==> src/rtl/axi_dma_rd_arb.sv <==
// Round-robin arbiter that shares one AXI DMA read engine among requesters.
// Issues one descriptor at a time and steers the returned stream to its owner.
module axi_dma_rd_arb #(
  parameter int NUM_REQ         = 4,
  parameter int AXI_ADDR_WIDTH  = 32,
  parameter int LEN_WIDTH       = 9,
  parameter int AXIS_DATA_WIDTH = 32,
  parameter int REQ_W           = $clog2(NUM_REQ)
) (
  input  logic                              clk,
  input  logic                              rst,
  input  logic [NUM_REQ*AXI_ADDR_WIDTH-1:0] req_addr,
  input  logic [NUM_REQ*LEN_WIDTH-1:0]      req_len,
  input  logic [NUM_REQ-1:0]                req_valid,
  output logic [NUM_REQ-1:0]                req_ready,
  output logic [NUM_REQ-1:0]                req_done,
  output logic [AXI_ADDR_WIDTH-1:0]         m_desc_addr,
  output logic [LEN_WIDTH-1:0]              m_desc_len,
  output logic                              m_desc_valid,
  input  logic                              m_desc_ready,
  input  logic                              m_desc_status_valid,
  input  logic [AXIS_DATA_WIDTH-1:0]        s_data_tdata,
  input  logic                              s_data_tvalid,
  output logic                              s_data_tready,
  input  logic                              s_data_tlast,
  output logic [AXIS_DATA_WIDTH-1:0]        out_tdata,
  output logic [NUM_REQ-1:0]                out_tvalid,
  input  logic [NUM_REQ-1:0]                out_tready,
  output logic                              out_tlast,
  output logic                              busy,
  output logic [REQ_W-1:0]                  grant
);

  typedef enum logic [1:0] {
    IDLE,
    ISSUE,
    XFER,
    DONE
  } state_t;

  state_t                    state_q, state_d;
  logic [REQ_W-1:0]          ptr_q, ptr_d;
  logic [REQ_W-1:0]          grant_q, grant_d;
  logic [AXI_ADDR_WIDTH-1:0] addr_q, addr_d;
  logic [LEN_WIDTH-1:0]      len_q, len_d;
  logic                      got_last_q, got_last_d;
  logic                      got_status_q, got_status_d;

  logic [NUM_REQ-1:0]        rot;
  logic                      found;
  logic [REQ_W-1:0]          win;
  logic [AXI_ADDR_WIDTH-1:0] win_addr;
  logic [LEN_WIDTH-1:0]      win_len;
  logic                      last_beat;

  // Rotate so bit 0 is the requester at ptr; first set bit wins.
  assign rot = (req_valid >> ptr_q)
             | (req_valid << (NUM_REQ - int'(ptr_q)));

  always_comb begin
    found    = 1'b0;
    win      = '0;
    win_addr = '0;
    win_len  = '0;
    for (int i = 0; i < NUM_REQ; i++) begin
      if (!found && rot[i]) begin
        found = 1'b1;
        win   = REQ_W'((int'(ptr_q) + i) % NUM_REQ);
      end
    end
    for (int i = 0; i < NUM_REQ; i++) begin
      if (win == REQ_W'(i)) begin
        win_addr = req_addr[i*AXI_ADDR_WIDTH +: AXI_ADDR_WIDTH];
        win_len  = req_len[i*LEN_WIDTH +: LEN_WIDTH];
      end
    end
  end

  assign last_beat = s_data_tvalid && out_tready[grant_q]
                  && s_data_tlast;

  always_comb begin
    state_d       = state_q;
    ptr_d         = ptr_q;
    grant_d       = grant_q;
    addr_d        = addr_q;
    len_d         = len_q;
    got_last_d    = got_last_q;
    got_status_d  = got_status_q;
    req_ready     = '0;
    req_done      = '0;
    m_desc_valid  = 1'b0;
    s_data_tready = 1'b0;
    out_tvalid    = '0;
    unique case (state_q)
      IDLE: begin
        if (found) begin
          req_ready[win] = ~rst;
          grant_d        = win;
          addr_d         = win_addr;
          len_d          = win_len;
          state_d        = (win_len != '0) ? ISSUE : DONE;
        end
      end
      ISSUE: begin
        m_desc_valid = 1'b1;
        if (m_desc_ready) begin
          state_d      = XFER;
          got_last_d   = 1'b0;
          got_status_d = 1'b0;
        end
      end
      XFER: begin
        out_tvalid[grant_q] = s_data_tvalid;
        s_data_tready       = out_tready[grant_q];
        if (last_beat) got_last_d = 1'b1;
        if (m_desc_status_valid) got_status_d = 1'b1;
        // Same-cycle events count, so either order finishes next cycle.
        if (got_last_d && got_status_d) state_d = DONE;
      end
      DONE: begin
        req_done[grant_q] = 1'b1;
        ptr_d   = (grant_q == REQ_W'(NUM_REQ - 1)) ? '0
                : grant_q + 1'b1;
        state_d = IDLE;
      end
      default: state_d = IDLE;
    endcase
  end

  always_ff @(posedge clk or posedge rst) begin
    if (rst) begin
      state_q      <= IDLE;
      ptr_q        <= '0;
      grant_q      <= '0;
      addr_q       <= '0;
      len_q        <= '0;
      got_last_q   <= 1'b0;
      got_status_q <= 1'b0;
    end else begin
      state_q      <= state_d;
      ptr_q        <= ptr_d;
      grant_q      <= grant_d;
      addr_q       <= addr_d;
      len_q        <= len_d;
      got_last_q   <= got_last_d;
      got_status_q <= got_status_d;
    end
  end

  assign m_desc_addr = addr_q;
  assign m_desc_len  = len_q;
  assign out_tdata   = s_data_tdata;
  assign out_tlast   = s_data_tlast;
  assign busy        = (state_q != IDLE);
  assign grant       = grant_q;

endmodule

==> config.mk <==
export PLATFORM = ihp-sg13g2
export DESIGN_NAME = axi_dma_rd_arb
export DESIGN_NICKNAME = d
export VERILOG_FILES = /design/src/rtl/axi_dma_rd_arb.sv
export SDC_FILE = /design/constraint.sdc
export NUM_CORES = 1
export LEC_CHECK = 0
export BUFFER_PORTS_ARGS = -buffer_cell sg13g2_buf_2
export CORE_UTILIZATION = 43
export CTS_CLUSTER_SIZE = 6
export DETAILED_ROUTE_END_ITERATION = 7
export PLACE_DENSITY = 0.91
export SETUP_SLACK_MARGIN = 0.3
export SLEW_MARGIN = 20
export SYNTH_ARGS = -nofsm -noshare
export SYNTH_HDL_FRONTEND = slang
export SYNTH_SLANG_ARGS = --single-unit
==> constraint.sdc <==
create_clock -name clk -period 1.9 [get_ports clk]
set_clock_uncertainty 0.15 [all_clocks]
set_input_delay 0.095 -clock clk [delete_from_list [all_inputs] [get_ports clk]]
set_output_delay 0.095 -clock clk [all_outputs]
set_load 0.005 [all_outputs]
# ---- Word level (Yosys, flattened, before mapping)
# Index checks and enable logic that the tools add are counted.
dict set report totals {
  inputBits 210
  output_inout_bits 91
  reg_bits 49
  elab_cells 92
}
dict set report classes {
  reduce_logical 19
  addsub 5
  eq_ne 10
  n_lt_le_gt_ge 4
  bitwise 4
  n_shift 2
  n_mux 41
}
# cell count
set ops {}
lappend ops {{$mux 32} 4}
lappend ops {{$mux 9} 4}
lappend ops {{$shl 4x32->4} 1}
lappend ops {{$mux 2} 9}
lappend ops {{$mux 4} 4}
lappend ops {{$mux 1} 14}
lappend ops {{$eq 2x2->1 const B} 5}
lappend ops {{$reduce_bool 9->1} 1}
lappend ops {{$and 4x4->4} 2}
lappend ops {{$logic_and 1x1->1} 8}
lappend ops {{$pmux 2 s4} 1}
lappend ops {{$lt 2x3->1 const B} 2}
lappend ops {{$ne 2x2->1 const B} 3}
lappend ops {{$add 2x1->2 const B} 2}
lappend ops {{$add 2x2->2 const B} 2}
lappend ops {{$demux 1 s2} 2}
lappend ops {{$eq 2x1->1 const B} 2}
lappend ops {{$ge 2x1->1 const B} 2}
lappend ops {{$logic_not 2->1} 2}
lappend ops {{$or 4x4->4} 1}
lappend ops {{$pmux 1 s2} 2}
lappend ops {{$reduce_and 2->1} 2}
lappend ops {{$reduce_bool 2->1} 2}
lappend ops {{$shr 4x2->4} 1}
lappend ops {{5 further kinds} 7}

# ---- Longest topological paths before layout
# Gate-level depths: netlist of run 1.
dict set report depth {
  depth_word 22
  depth_mapped 10
  mapped_depth_nobuf 7
}

# ---- Least setup slack after synthesis of run 1
# OpenSTA, ideal clock, no wires.
dict set report synth_path {
  path_kind {register to register}
  from {register ptr_q[1]}
  to {register state_q[1]}
  stages_incl_launch_ff 10
  period_less_slack_ps 1497
  required_ps 1631
  n_path_buf 2
  setup_slack_ps 403
  setup_time_ps 119
  arrival_time_ps 1229
  cell_sequence {dfrbpq_1 > inv_4 > mux2_1 > a221oi_1 > buf_8 > buf_8 > mux4_1 > nor4_1 > nand3_1 > nand2_1}
}
dict set report synth_between {
  elab_chain_len 22
  elab_cells_between_ends 35
  cone_classes {4 x add/sub; 4 x eq/ne; 2 x shift; 15 x mux; 1 x bitwise; 9 x reduce/logical}
}
# element line
set synth_rtl {}
lappend synth_rtl {{start: declaration} 42} ;# logic [REQ_W-1:0] ptr_q, ptr_d;
lappend synth_rtl {{start signal: assignment} 142} ;# ptr_q <= ptr_d;
lappend synth_rtl {{$sub 3x2->4} 58} ;# | (req_valid << (NUM_REQ - int'(ptr_q)));
lappend synth_rtl {{$shl 4x32->4} 58}
lappend synth_rtl {{$or 4x4->4} 58}
lappend synth_rtl {{$mux 1} 66} ;# if (!found && rot[i]) begin
lappend synth_rtl {{$logic_not 1->1} 66}
lappend synth_rtl {{$logic_and 1x1->1} 66}
lappend synth_rtl {{$mux 1} 66}
lappend synth_rtl {{$logic_not 1->1} 66}
lappend synth_rtl {{(+3 left out)} n/a}
lappend synth_rtl {{$logic_and 1x1->1} 66}
lappend synth_rtl {{$mux 2} 66}
lappend synth_rtl {{$logic_not 2->1} 72} ;# if (win == REQ_W'(i)) begin
lappend synth_rtl {{$mux 9 (4 in series)} 72}
lappend synth_rtl {{$reduce_bool 9->1} 102} ;# state_d = (win_len != '0) ? ISSUE : DONE;
lappend synth_rtl {{$mux 2} 102}
lappend synth_rtl {{$mux 2} 97} ;# if (found) begin
lappend synth_rtl {{$pmux 2 s4} 95} ;# unique case (state_q)
lappend synth_rtl {{end signal: assignment} 141} ;# state_q <= state_d;
lappend synth_rtl {{end: declaration} 41} ;# state_t state_q, state_d;
# Parallel ways exist; a longest one is shown, timed or not. The select of a mux whose other input is x is not followed.
# A chain may end at the register's enable or synchronous reset.

# ---- Final worst setup path of run 1
# Ends and elaborated chain as after synthesis.

==> reports/results.ini, run 1 <==
[critical_path]
reg2reg_slack_ns = 0.17
crit_chain = nand2_1 > a221oi_1 > nand2b_2 > buf_1 > buf_4 > mux4_1 > nor3_1 > nand3_1 > nand2_1
arrival_ns = 1.69
required_ns = 1.86
cpMostUsedCell = nand2_1
rr_startpoint = ptr_q[1]$_DFFE_PP0P_
ff2ff_path_depth = 9
crit_buf_inv = 2
slowest_stage = mux4_1
path_delay_family = simple AND/OR/NAND/NOR gates
crit_type = reg -> reg
cp_slowest_stage_delay_ns = 0.24
cp_max_fo = 7
reg2reg_to = state_q[1]$_DFFE_PP0P_
start_kind = register
crit_path_end_kind = register

[timing]
slew_violations = 0
hold_ws_ns = 0.0152
max_freq_mhz = 579
fin_crit_ns = 1.73
drv_fanout = 0
setup_violations = 0
rsz0062_at_grt = yes
slew_headroom = 0.912
min_period_over_period = 0.910
tns_ns = 0
hold_violations = 0
worstMarginPinSlew_ns = 0.222

[global_routing]
antenna_found_initial = 0
grt_pass1_vias = 4243
grt_pass1_wl_um = 32100
grtUsagemetal4 = 0.0187
busiest_layer = Metal2
gr-usage-all-layers = 0.122
grtUsagemetal2 = 0.326
overflow = 0
grt_max_degree = 9
use_metal3 = 0.165

[run]
cap_viol_max_count = 0

[floorplanning]
nWellTaps = 0
io_pins = 301
rows = 31
die_h_um = 154
start_util = 0.440
dieArea_um2 = 23800
core-area_um2 = 13900
die_w_um = 154

[clocking]
clockBufferDepth = 2
cts-root-buf = buf_4
htreeDepth = 3
tritoncts = built
clk_pin_slew_ns = 0.06
cts_sinks = 49
cts_buffers = 9
clk_latency_ns = 0.23

[logic_synthesis]
yosys_warnings = 1
post-synth-top-area-cell = dfrbpq_1
seq_area_frac_synth = 0.393
syn_area_um2 = 6110
yosys_register_bits = 49
synthCells = 391
synth.distinct_cells = 26
syn_area_per_cell_um2 = 15.6
synth_area_leaders = dfrbpq_1 (39%), nand2_1 (8.3%), mux2_1 (7.1%)
synth_fp_nets = 601
synth_top_area_frac = 0.393

[run_status]
status = complete, no violations

[finish]
final_common_cell = buf_2
final_cell_mix = buf_2 (252), nand2_1 (69), dlygate4sd3_1 (58), dfrbpq_1 (47), buf_1 (42)
fin_util = 0.698
fin_nets = 919
n_antenna_cell = 0
synthToLayoutAreaGrowth_pct = 58.6
drive_gt1_frac = 0.416

[place]
numPortBuffers = 236
gp_congestion = 0.580
dp_hpwl_um = 16800

[routing]
vias = 4393
first_iter_violations = 344
dr.pass1.iters = 5
viasPerCell = 6.15
ant_nets = 0
route.detailed.drc = 0
wl_um = 22700
wire_per_inst_um = 31.7

[worst_hold_path]
hp-class = in -> reg
min_to = m_desc_addr[30]$_DFFE_PP0P_
holdCritStartpoint = req_addr[94]
hold_path_depth = 5

[pwr]
power_density_nw_per_um2 = 571
ir_drop_mv = 16.5
finalPower_mw = 5.53
leakagePower_nw = 354

## per-stage QoR
step                      std cells  worst slack (ns)  area [µm²]
after floorplan                 391             0.403        6110
after global placement          614             0.169        8010
after detailed placement        614            0.0656        8010
after CTS                       702             0.274        9300
after global routing            714            0.0813        9690
final                           714             0.172        9690
## Yosys cell counts
cell type  number
nand2b_1       13
buf_4           5
and2_1          3
nor3_1          7
nand2_1        70
buf_2           6
dfrbpq_1       49
xor2_1          1
nor4_1          4
a221oi_1       22
nor2_1         13
buf_1          46
nor2b_1         4
mux4_1         10
o21ai_1        26
nor2_2          2
a22oi_1        14
nand3_1         2
a21o_1         14
buf_8           6
or2_1           3
inv_1           8
inv_4           1
a21oi_1        37
buf_16          1
mux2_1         24
## where the power goes
part | internal, mW | switching (mW)
clock network | 0.186 | 0.248
registers | 2.08 | 0.183
logic | 1.53 | 1.31
total | 3.79 | 1.74
## flip-flops by register name, summed over array words and instances, names as in the netlist
register	flops
m_desc_addr	32
grant	2
m_desc_len	9
got_status_q	1
ptr_q	2
got_last_q	1
state_q	2
## tightest hold or removal path: stages
cell and delay [ns]:
buf_2 0.06, nand2b_1 0.04, a21oi_1 0.06, a221oi_1 0.06
o21ai_1 0.06
## how the worst max path moves through the flow
stage / from / endpoint / slack [ns] / cells after the start
floorplan: ptr_q[1]$_DFFE_PP0P_ / state_q[1]$_DFFE_PP0P_ / 0.40 / 9
global placement: ptr_q[1]$_DFFE_PP0P_ / state_q[1]$_DFFE_PP0P_ / 0.17 / 8
detailed placement: ptr_q[1]$_DFFE_PP0P_ / m_desc_addr[5]$_DFFE_PP0P_ / 0.07 / 9
CTS: ptr_q[1]$_DFFE_PP0P_ / state_q[1]$_DFFE_PP0P_ / 0.27 / 9
global route: ptr_q[1]$_DFFE_PP0P_ / state_q[1]$_DFFE_PP0P_ / 0.08 / 9
finish: ptr_q[1]$_DFFE_PP0P_ / state_q[1]$_DFFE_PP0P_ / 0.17 / 9
## per-layer routing
layer / part of all wire / routed length, µm
Metal4: 0.085 / 1940
Metal5: 0 / 0
Metal2: 0.54 / 12200
Metal3: 0.38 / 8540
## cells by family after synthesis
| family | share of synthesized area |
|---|---|
| AOI/OAI and AO/OA | 0.200 |
| muxes | 0.134 |
| buffers and inverters | 0.115 |
| xor gates and xnor gates | 0.00237 |
| and+or+nand+nor | 0.157 |
| DFF | 0.393 |
## layout make-up
class / instances / area [µm²]
fill: 640 / 4200
inverter: 9 / 58.1
clock inverter: 7 / 38.1
timing repair buffer: 371 / 3990
multi-input combinational: 269 / 3070
sequential: 49 / 2400
clock buffer: 9 / 131
## repair_timing
action	CTS	global route
gates resized for setup	20	35
hold endpoints to repair	29	1
endpoints found under the setup margin	36	38
hold buffers	57	1
setup buffers	15	11
pin swaps	6	19
(Power assumes the default switching activity.)
==> run 2: changes to the inputs <==
--- a/config.mk
+++ b/config.mk
@@ -9,7 +9,7 @@
 export CORE_UTILIZATION = 43
 export CTS_CLUSTER_SIZE = 6
 export DETAILED_ROUTE_END_ITERATION = 7
-export PLACE_DENSITY = 0.91
+export PLACE_DENSITY = 0.84
 export SETUP_SLACK_MARGIN = 0.3
 export SLEW_MARGIN = 20
 export SYNTH_ARGS = -nofsm -noshare
==> run 2 against run 1 <==
- first-iteration DRC count decreased by 22%
- non-clock buffer count decreased by 3
- core utilization increased by 0.98 points
- critical endpoint unchanged
- clock-buffer cell count unchanged
- largest power group unchanged
==> reports/results.ini, run 2 (same netlist as run 1, synthesis figures left out) <==
[critical_path]
arrival_ns = 1.63  ; -0.06 ns
crit_type = reg -> reg
crit_path_end_kind = register
required_ns = 1.87  ; about the same
start_kind = register
reg2reg_slack_ns = 0.24  ; +0.07 ns
cp_max_fo = 6  ; -1

[finish]
final_cell_mix = buf_2 (249), nand2_1 (66), dlygate4sd3_1 (54), dfrbpq_1 (47), buf_1 (39)
largest_reg_flops = 32  ; unchanged
n_fill_cell = 644  ; +0.63%
finalNonFillerCells = 711  ; -0.42%
fin_util = 0.708  ; +0.00979
drive_gt1_frac = 0.436  ; +0.0200
synthToLayoutAreaGrowth_pct = 60.8
fin_nets = 916  ; -0.33%
n_antenna_cell = 0  ; unchanged
final_common_cell = buf_2
seq_area_um2 = 2400  ; unchanged
multi_input_area_um2 = 3110  ; +1.4%

[clocking]
tritoncts = built
cts_sinks = 49  ; unchanged
htreeDepth = 3  ; unchanged
cts_buffers = 9  ; unchanged
clk_pin_slew_ns = 0.06  ; about the same
cts-root-buf = buf_4
clockBufferDepth = 2  ; unchanged
clk_latency_ns = 0.24  ; about the same

[timing]
hold_violations = 0  ; unchanged
slew_headroom = 0.904  ; -0.00799
slew_violations = 0  ; unchanged
fin_crit_ns = 1.66  ; -0.0716 ns
min_period_over_period = 0.872  ; -0.0377
tns_ns = 0  ; unchanged
worstMarginPinSlew_ns = 0.242  ; +0.0200 ns
rsz0062_at_grt = yes
drv_fanout = 0  ; unchanged
setup_violations = 0  ; unchanged
max_freq_mhz = 604  ; +4.3%

[global_routing]
overflow = 0  ; unchanged
grt_max_degree = 9  ; unchanged
gr-usage-all-layers = 0.116  ; -0.00578
grt_pass1_wl_um = 30700  ; -4.3%
grt_pass1_vias = 4154  ; -2.1%
antenna_found_initial = 0  ; unchanged

[floorplanning]
core-area_um2 = 13900  ; unchanged
nWellTaps = 0  ; unchanged
io_pins = 301  ; unchanged
start_util = 0.440  ; unchanged
dieArea_um2 = 23800  ; unchanged
die_h_um = 154  ; unchanged
die_w_um = 154  ; unchanged
rows = 31  ; unchanged

[run_status]
status = complete, no violations

[place]
numPortBuffers = 236  ; unchanged
gp_congestion = 0.580  ; about the same
dp_hpwl_um = 16300  ; -2.7%
dp_cells = 615  ; +0.16%

[routing]
vias = 4322  ; -1.6%
viasPerCell = 6.08  ; -1.2%
first_iter_violations = 269  ; -22%
wl_um = 21800  ; -3.9%
wire_per_inst_um = 30.6  ; -3.5%
dr.pass1.iters = 5  ; unchanged
route.detailed.drc = 0  ; unchanged
ant_nets = 0  ; unchanged

[run]
cap_viol_max_count = 0  ; unchanged

[pwr]
power_density_nw_per_um2 = 575  ; +0.73%
leakagePower_nw = 349  ; -1.4%
ir_drop_mv = 8.75  ; -47%

[worst_hold_path]
hp-class = in -> reg

## run 2: metal layers
layer | global-route usage | vias up | wire length (µm)
Metal1 | - | 2047 | -
Metal2 | 0.311 | 2006 | 11800
Metal3 | 0.161 | 267 | 8320
Metal4 | 0.0119 | 2 | 1670
Metal5 | 0 | - | 10
## run 2: critical path: stages, from the launching register on
cell and delay [ns]:
dfrbpq_2 0.22, inv_4 0.03, mux2_1 0.16, a221oi_1 0.18
buf_2 0.14, buf_8 0.09, mux4_1 0.26, nor4_2 0.16
nand3_1 0.10, nand2_1 0.05
## run 2: per-stage QoR
stage / worst slack (ns) / hold WS [ns] / power, mW / cell area [µm²]
3_5_place_dp: 0.0360 / 0.0400 / 4.60 / 8050
6_report: 0.243 / 0.0109 / 5.65 / 9830
5_1_grt: 0.137 / -0.0000238 / 5.96 / 9830
2_1_floorplan: 0.403 / 0.0688 / 3.78 / 6110
4_1_cts: 0.245 / 0.000269 / 5.26 / 9310
3_3_place_gp: 0.139 / 0.0400 / 4.51 / 8050
## run 2: path summary, 6_finish.rpt
kind	startpoint	end	cells after the start
min in group asynchronous	rst	got_last_q$_DFFE_PP0P_	2
worst min register to register	m_desc_addr[28]$_DFFE_PP0P_	m_desc_addr[28]$_DFFE_PP0P_	2
max in group asynchronous	rst	m_desc_addr[12]$_DFFE_PP0P_	4
worst max-delay path	ptr_q[1]$_DFFE_PP0P_	state_q[1]$_DFFE_PP0P_	9
worst min-delay path	req_addr[72]	m_desc_addr[8]$_DFFE_PP0P_	4
worst max register to register	ptr_q[1]$_DFFE_PP0P_	state_q[1]$_DFFE_PP0P_	9
## run 2: power breakdown
group | internal, mW | switching, mW
Combinational | 1.62 | 1.32
Sequential | 2.08 | 0.187
Clock | 0.186 | 0.257
Total | 3.89 | 1.76
## run 2: final cells by class
type,instances,share of cell area
clock buffers,9,0.0133
clock inverters,7,0.00388
inverters,9,0.00591
multi-input cells,269,0.317
flip-flops and latches,49,0.245
repair buffers,368,0.416
## run 2: repair_timing
action | in CTS | in global routing
hold endpoints to repair | 28 | 1
pin swaps | 3 | 24
setup endpoints to repair | 34 | 38
setup buffers | 13 | 13
hold buffers | 53 | 1
gates resized for setup | 20 | 53
==> run 3: changes to the inputs <==
--- a/config.mk
+++ b/config.mk
@@ -5,6 +5,7 @@
 export SDC_FILE = /design/constraint.sdc
 export NUM_CORES = 1
 export LEC_CHECK = 0
+export ABC_AREA = 1
 export BUFFER_PORTS_ARGS = -buffer_cell sg13g2_buf_2
 export CORE_UTILIZATION = 43
 export CTS_CLUSTER_SIZE = 6
==> run 3 against run 2 <==
- the flow now finishes with violations (negative setup slack)
- clock-buffer cell count stayed put
- cell count is 19% higher
- die area is 0.34% higher
- critical path depth is 7 higher
- worst hold slack worse by 0.0046 ns
- sequential cell count stayed put
- critical endpoint is now req_ready[0]
==> reports/results.ini, run 3 <==
[finish]
fin_nets = 1054  ; +15%
synthToLayoutAreaGrowth_pct = 82.4
design_area_um2 = 11200  ; +14%
drive_gt1_frac = 0.443  ; +0.00687
final_common_cell = buf_2
fin_util = 0.803  ; +0.0952
largest_reg_flops = 32  ; unchanged
final_cell_mix = buf_2 (255), dlygate4sd3_1 (85), buf_1 (58), a22oi_1 (49), dfrbpq_1 (47)
n_antenna_cell = 0  ; unchanged

[timing]
fin_crit_ns = 1.95  ; +0.294 ns
drv_fanout = 0  ; unchanged
slew_headroom = 0.900  ; -0.00370
max_freq_mhz = 513  ; -15%
hold_violations = 0  ; unchanged
slew_violations = 0  ; unchanged
worstMarginPinSlew_ns = 0.251  ; +0.00927 ns
setup_violations = 10  ; +10
min_period_over_period = 1.03  ; +0.155
fin_ws_ns = -0.0503  ; -0.294 ns
rsz0062_at_grt = yes

[logic_synthesis]
syn_area_per_cell_um2 = 13.4  ; -14%
yosys_warnings = 1  ; unchanged
yosysMostFrequentCell = nand2_1
syn_area_um2 = 6140  ; +0.45%
post-synth-top-area-cell = dfrbpq_1
yosys_register_bits = 49  ; unchanged
ys_top_cells_by_count = nand2_1 (60), a21oi_1 (49), a22oi_1 (49), dfrbpq_1 (49), buf_1 (44)
ys.flop_type = dfrbpq_1
synthCells = 458  ; +17%
synth_top_area_frac = 0.391  ; -0.00166
synth.distinct_cells = 26  ; unchanged
synth_area_leaders = dfrbpq_1 (39%), a22oi_1 (8.7%), a21oi_1 (7.2%)
seq_area_frac_synth = 0.391  ; -0.00166
synth_fp_nets = 668  ; +11%

[run]
cap_viol_max_count = 0  ; unchanged

[critical_path]
crit_path_end_kind = primary output
cp_max_fo = 8  ; +2
crit_type = reg -> out
required_ns = 1.65  ; -0.22 ns
start_kind = register
ff2ff_path_depth = 15  ; +6
arrival_ns = 1.71  ; +0.08 ns

[routing]
first_iter_violations = 558  ; +110%
dr.pass1.iters = 5  ; unchanged
ant_nets = 0  ; unchanged
route.detailed.drc = 0  ; unchanged
wire_per_inst_um = 32.9  ; +7.3%
viasPerCell = 6.32  ; +4.0%
vias = 5368  ; +24%
wl_um = 27900  ; +28%

[run_status]
violations = negative setup slack
status = finished with violations

[floorplanning]
start_util = 0.440  ; about the same
core-area_um2 = 13900  ; +0.40%
die_w_um = 154  ; +0.17%
rows = 31  ; unchanged
nWellTaps = 0  ; unchanged
die_h_um = 154  ; +0.17%
dieArea_um2 = 23900  ; +0.34%
io_pins = 301  ; unchanged

[global_routing]
grt_max_degree = 9  ; unchanged
overflow = 0  ; unchanged
grt_pass1_vias = 4933  ; +19%
gr-usage-all-layers = 0.144  ; +0.0280
grt_pass1_wl_um = 37700  ; +23%
antenna_found_initial = 0  ; unchanged

[clocking]
htreeDepth = 3  ; unchanged
cts_sinks = 49  ; unchanged
clk_latency_ns = 0.24  ; about the same
clk_pin_slew_ns = 0.05  ; about the same
cts_buffers = 9  ; unchanged
tritoncts = built
clockBufferDepth = 2  ; unchanged
cts-root-buf = buf_4

[place]
numPortBuffers = 236  ; unchanged
gp_congestion = 0.615  ; +6.1%
dp_hpwl_um = 18000  ; +10%
place_area_um2 = 8460  ; +5.1%

[worst_hold_path]
hp-class = in -> reg
hold_path_depth = 5  ; +1

## run 3: changes by cell type after synthesis, sizes merged, moves of 11 or more
cell | previous run | this run
mux2 | 24 | 2
nand3 | 2 | 22
o21ai | 26 | 4
nor2 | 15 | 44
nor2b | 4 | 22
a22oi | 14 | 49
nand2b | 13 | 2
inv | 9 | 34
a21oi | 37 | 50
## run 3: cell type report
| type | instances | area (µm²) |
|---|---|---|
| repair buffers | 435 | 5210 |
| clock buffers | 9 | 131 |
| flip-flops and latches | 49 | 2400 |
| fillers | 503 | 2750 |
| inverters | 34 | 212 |
| clock inverters | 7 | 38.1 |
| multi-input cells | 315 | 3200 |
## run 3: per-stage QoR
step,hold slack [ns],setup WS [ns],TNS (ns),instances
finish,0.00633,-0.0503,-0.249,849
floorplan,0.0688,0.329,0,458
detailed placement,0.0400,-0.102,-1.01,705
CTS,-0.0185,0.0634,0,827
global placement,0.0400,0.0603,0,703
global route,0.00118,-0.180,-2.95,849
## run 3: cells by family after synthesis
kind of cell | count (synthesis) | share of synthesized area
flops | 49 | 0.391
buf+inv | 94 | 0.119
xor+xnor | 3 | 0.00709
mux | 2 | 0.00591
simple gates | 175 | 0.238
compound gates | 135 | 0.239
## run 3: path summary, 6_finish.rpt
check | startpoint | endpoint | slack, ns
max | ptr_q[0]$_DFFE_PP0P_ | req_ready[0] | -0.05
max reg2reg | ptr_q[0]$_DFFE_PP0P_ | m_desc_addr[13]$_DFFE_PP0P_ | -0.04
max in group asynchronous | rst | m_desc_len[3]$_DFFE_PP0P_ | 1.04
min reg2reg | m_desc_addr[23]$_DFFE_PP0P_ | m_desc_addr[23]$_DFFE_PP0P_ | 0.17
min | req_len[17] | m_desc_len[8]$_DFFE_PP0P_ | 0.006
min in group asynchronous | rst | m_desc_addr[2]$_DFFE_PP0P_ | 0.20
## run 3: layer usage
metal	up-vias	track usage	wire length [µm]
Metal2	2498	0.396	14000
Metal5	-	0	18
Metal1	2375	-	-
Metal4	10	0.0322	4560
Metal3	485	0.179	9350
## run 3: worst max-delay path, stage by stage, from the launching register on
cell and delay (ns):
dfrbpq_2 0.25, buf_2 0.10, nor2_2 0.09, nor2_2 0.06
nor2_2 0.08, inv_2 0.06, nand2_2 0.05, inv_2 0.03
nor2_2 0.06, inv_2 0.04, nand2_2 0.07, buf_2 0.09
nand2_2 0.08, buf_8 0.11, buf_16 0.07, nor3_2 0.12
buf_2 0.11
## run 3: repair_timing
action,in CTS,in global routing
setup buffers,30,13
endpoints found under the setup margin,46,48
gates cloned,0,0
endpoints found under the hold margin,28,5
pin swaps,56,41
resized for setup,80,42
hold buffers,76,9
Power of run 3 is left out: the tool's default activity adds up to more than one toggle a clock period on the data nets, which glitch-free logic cannot reach.
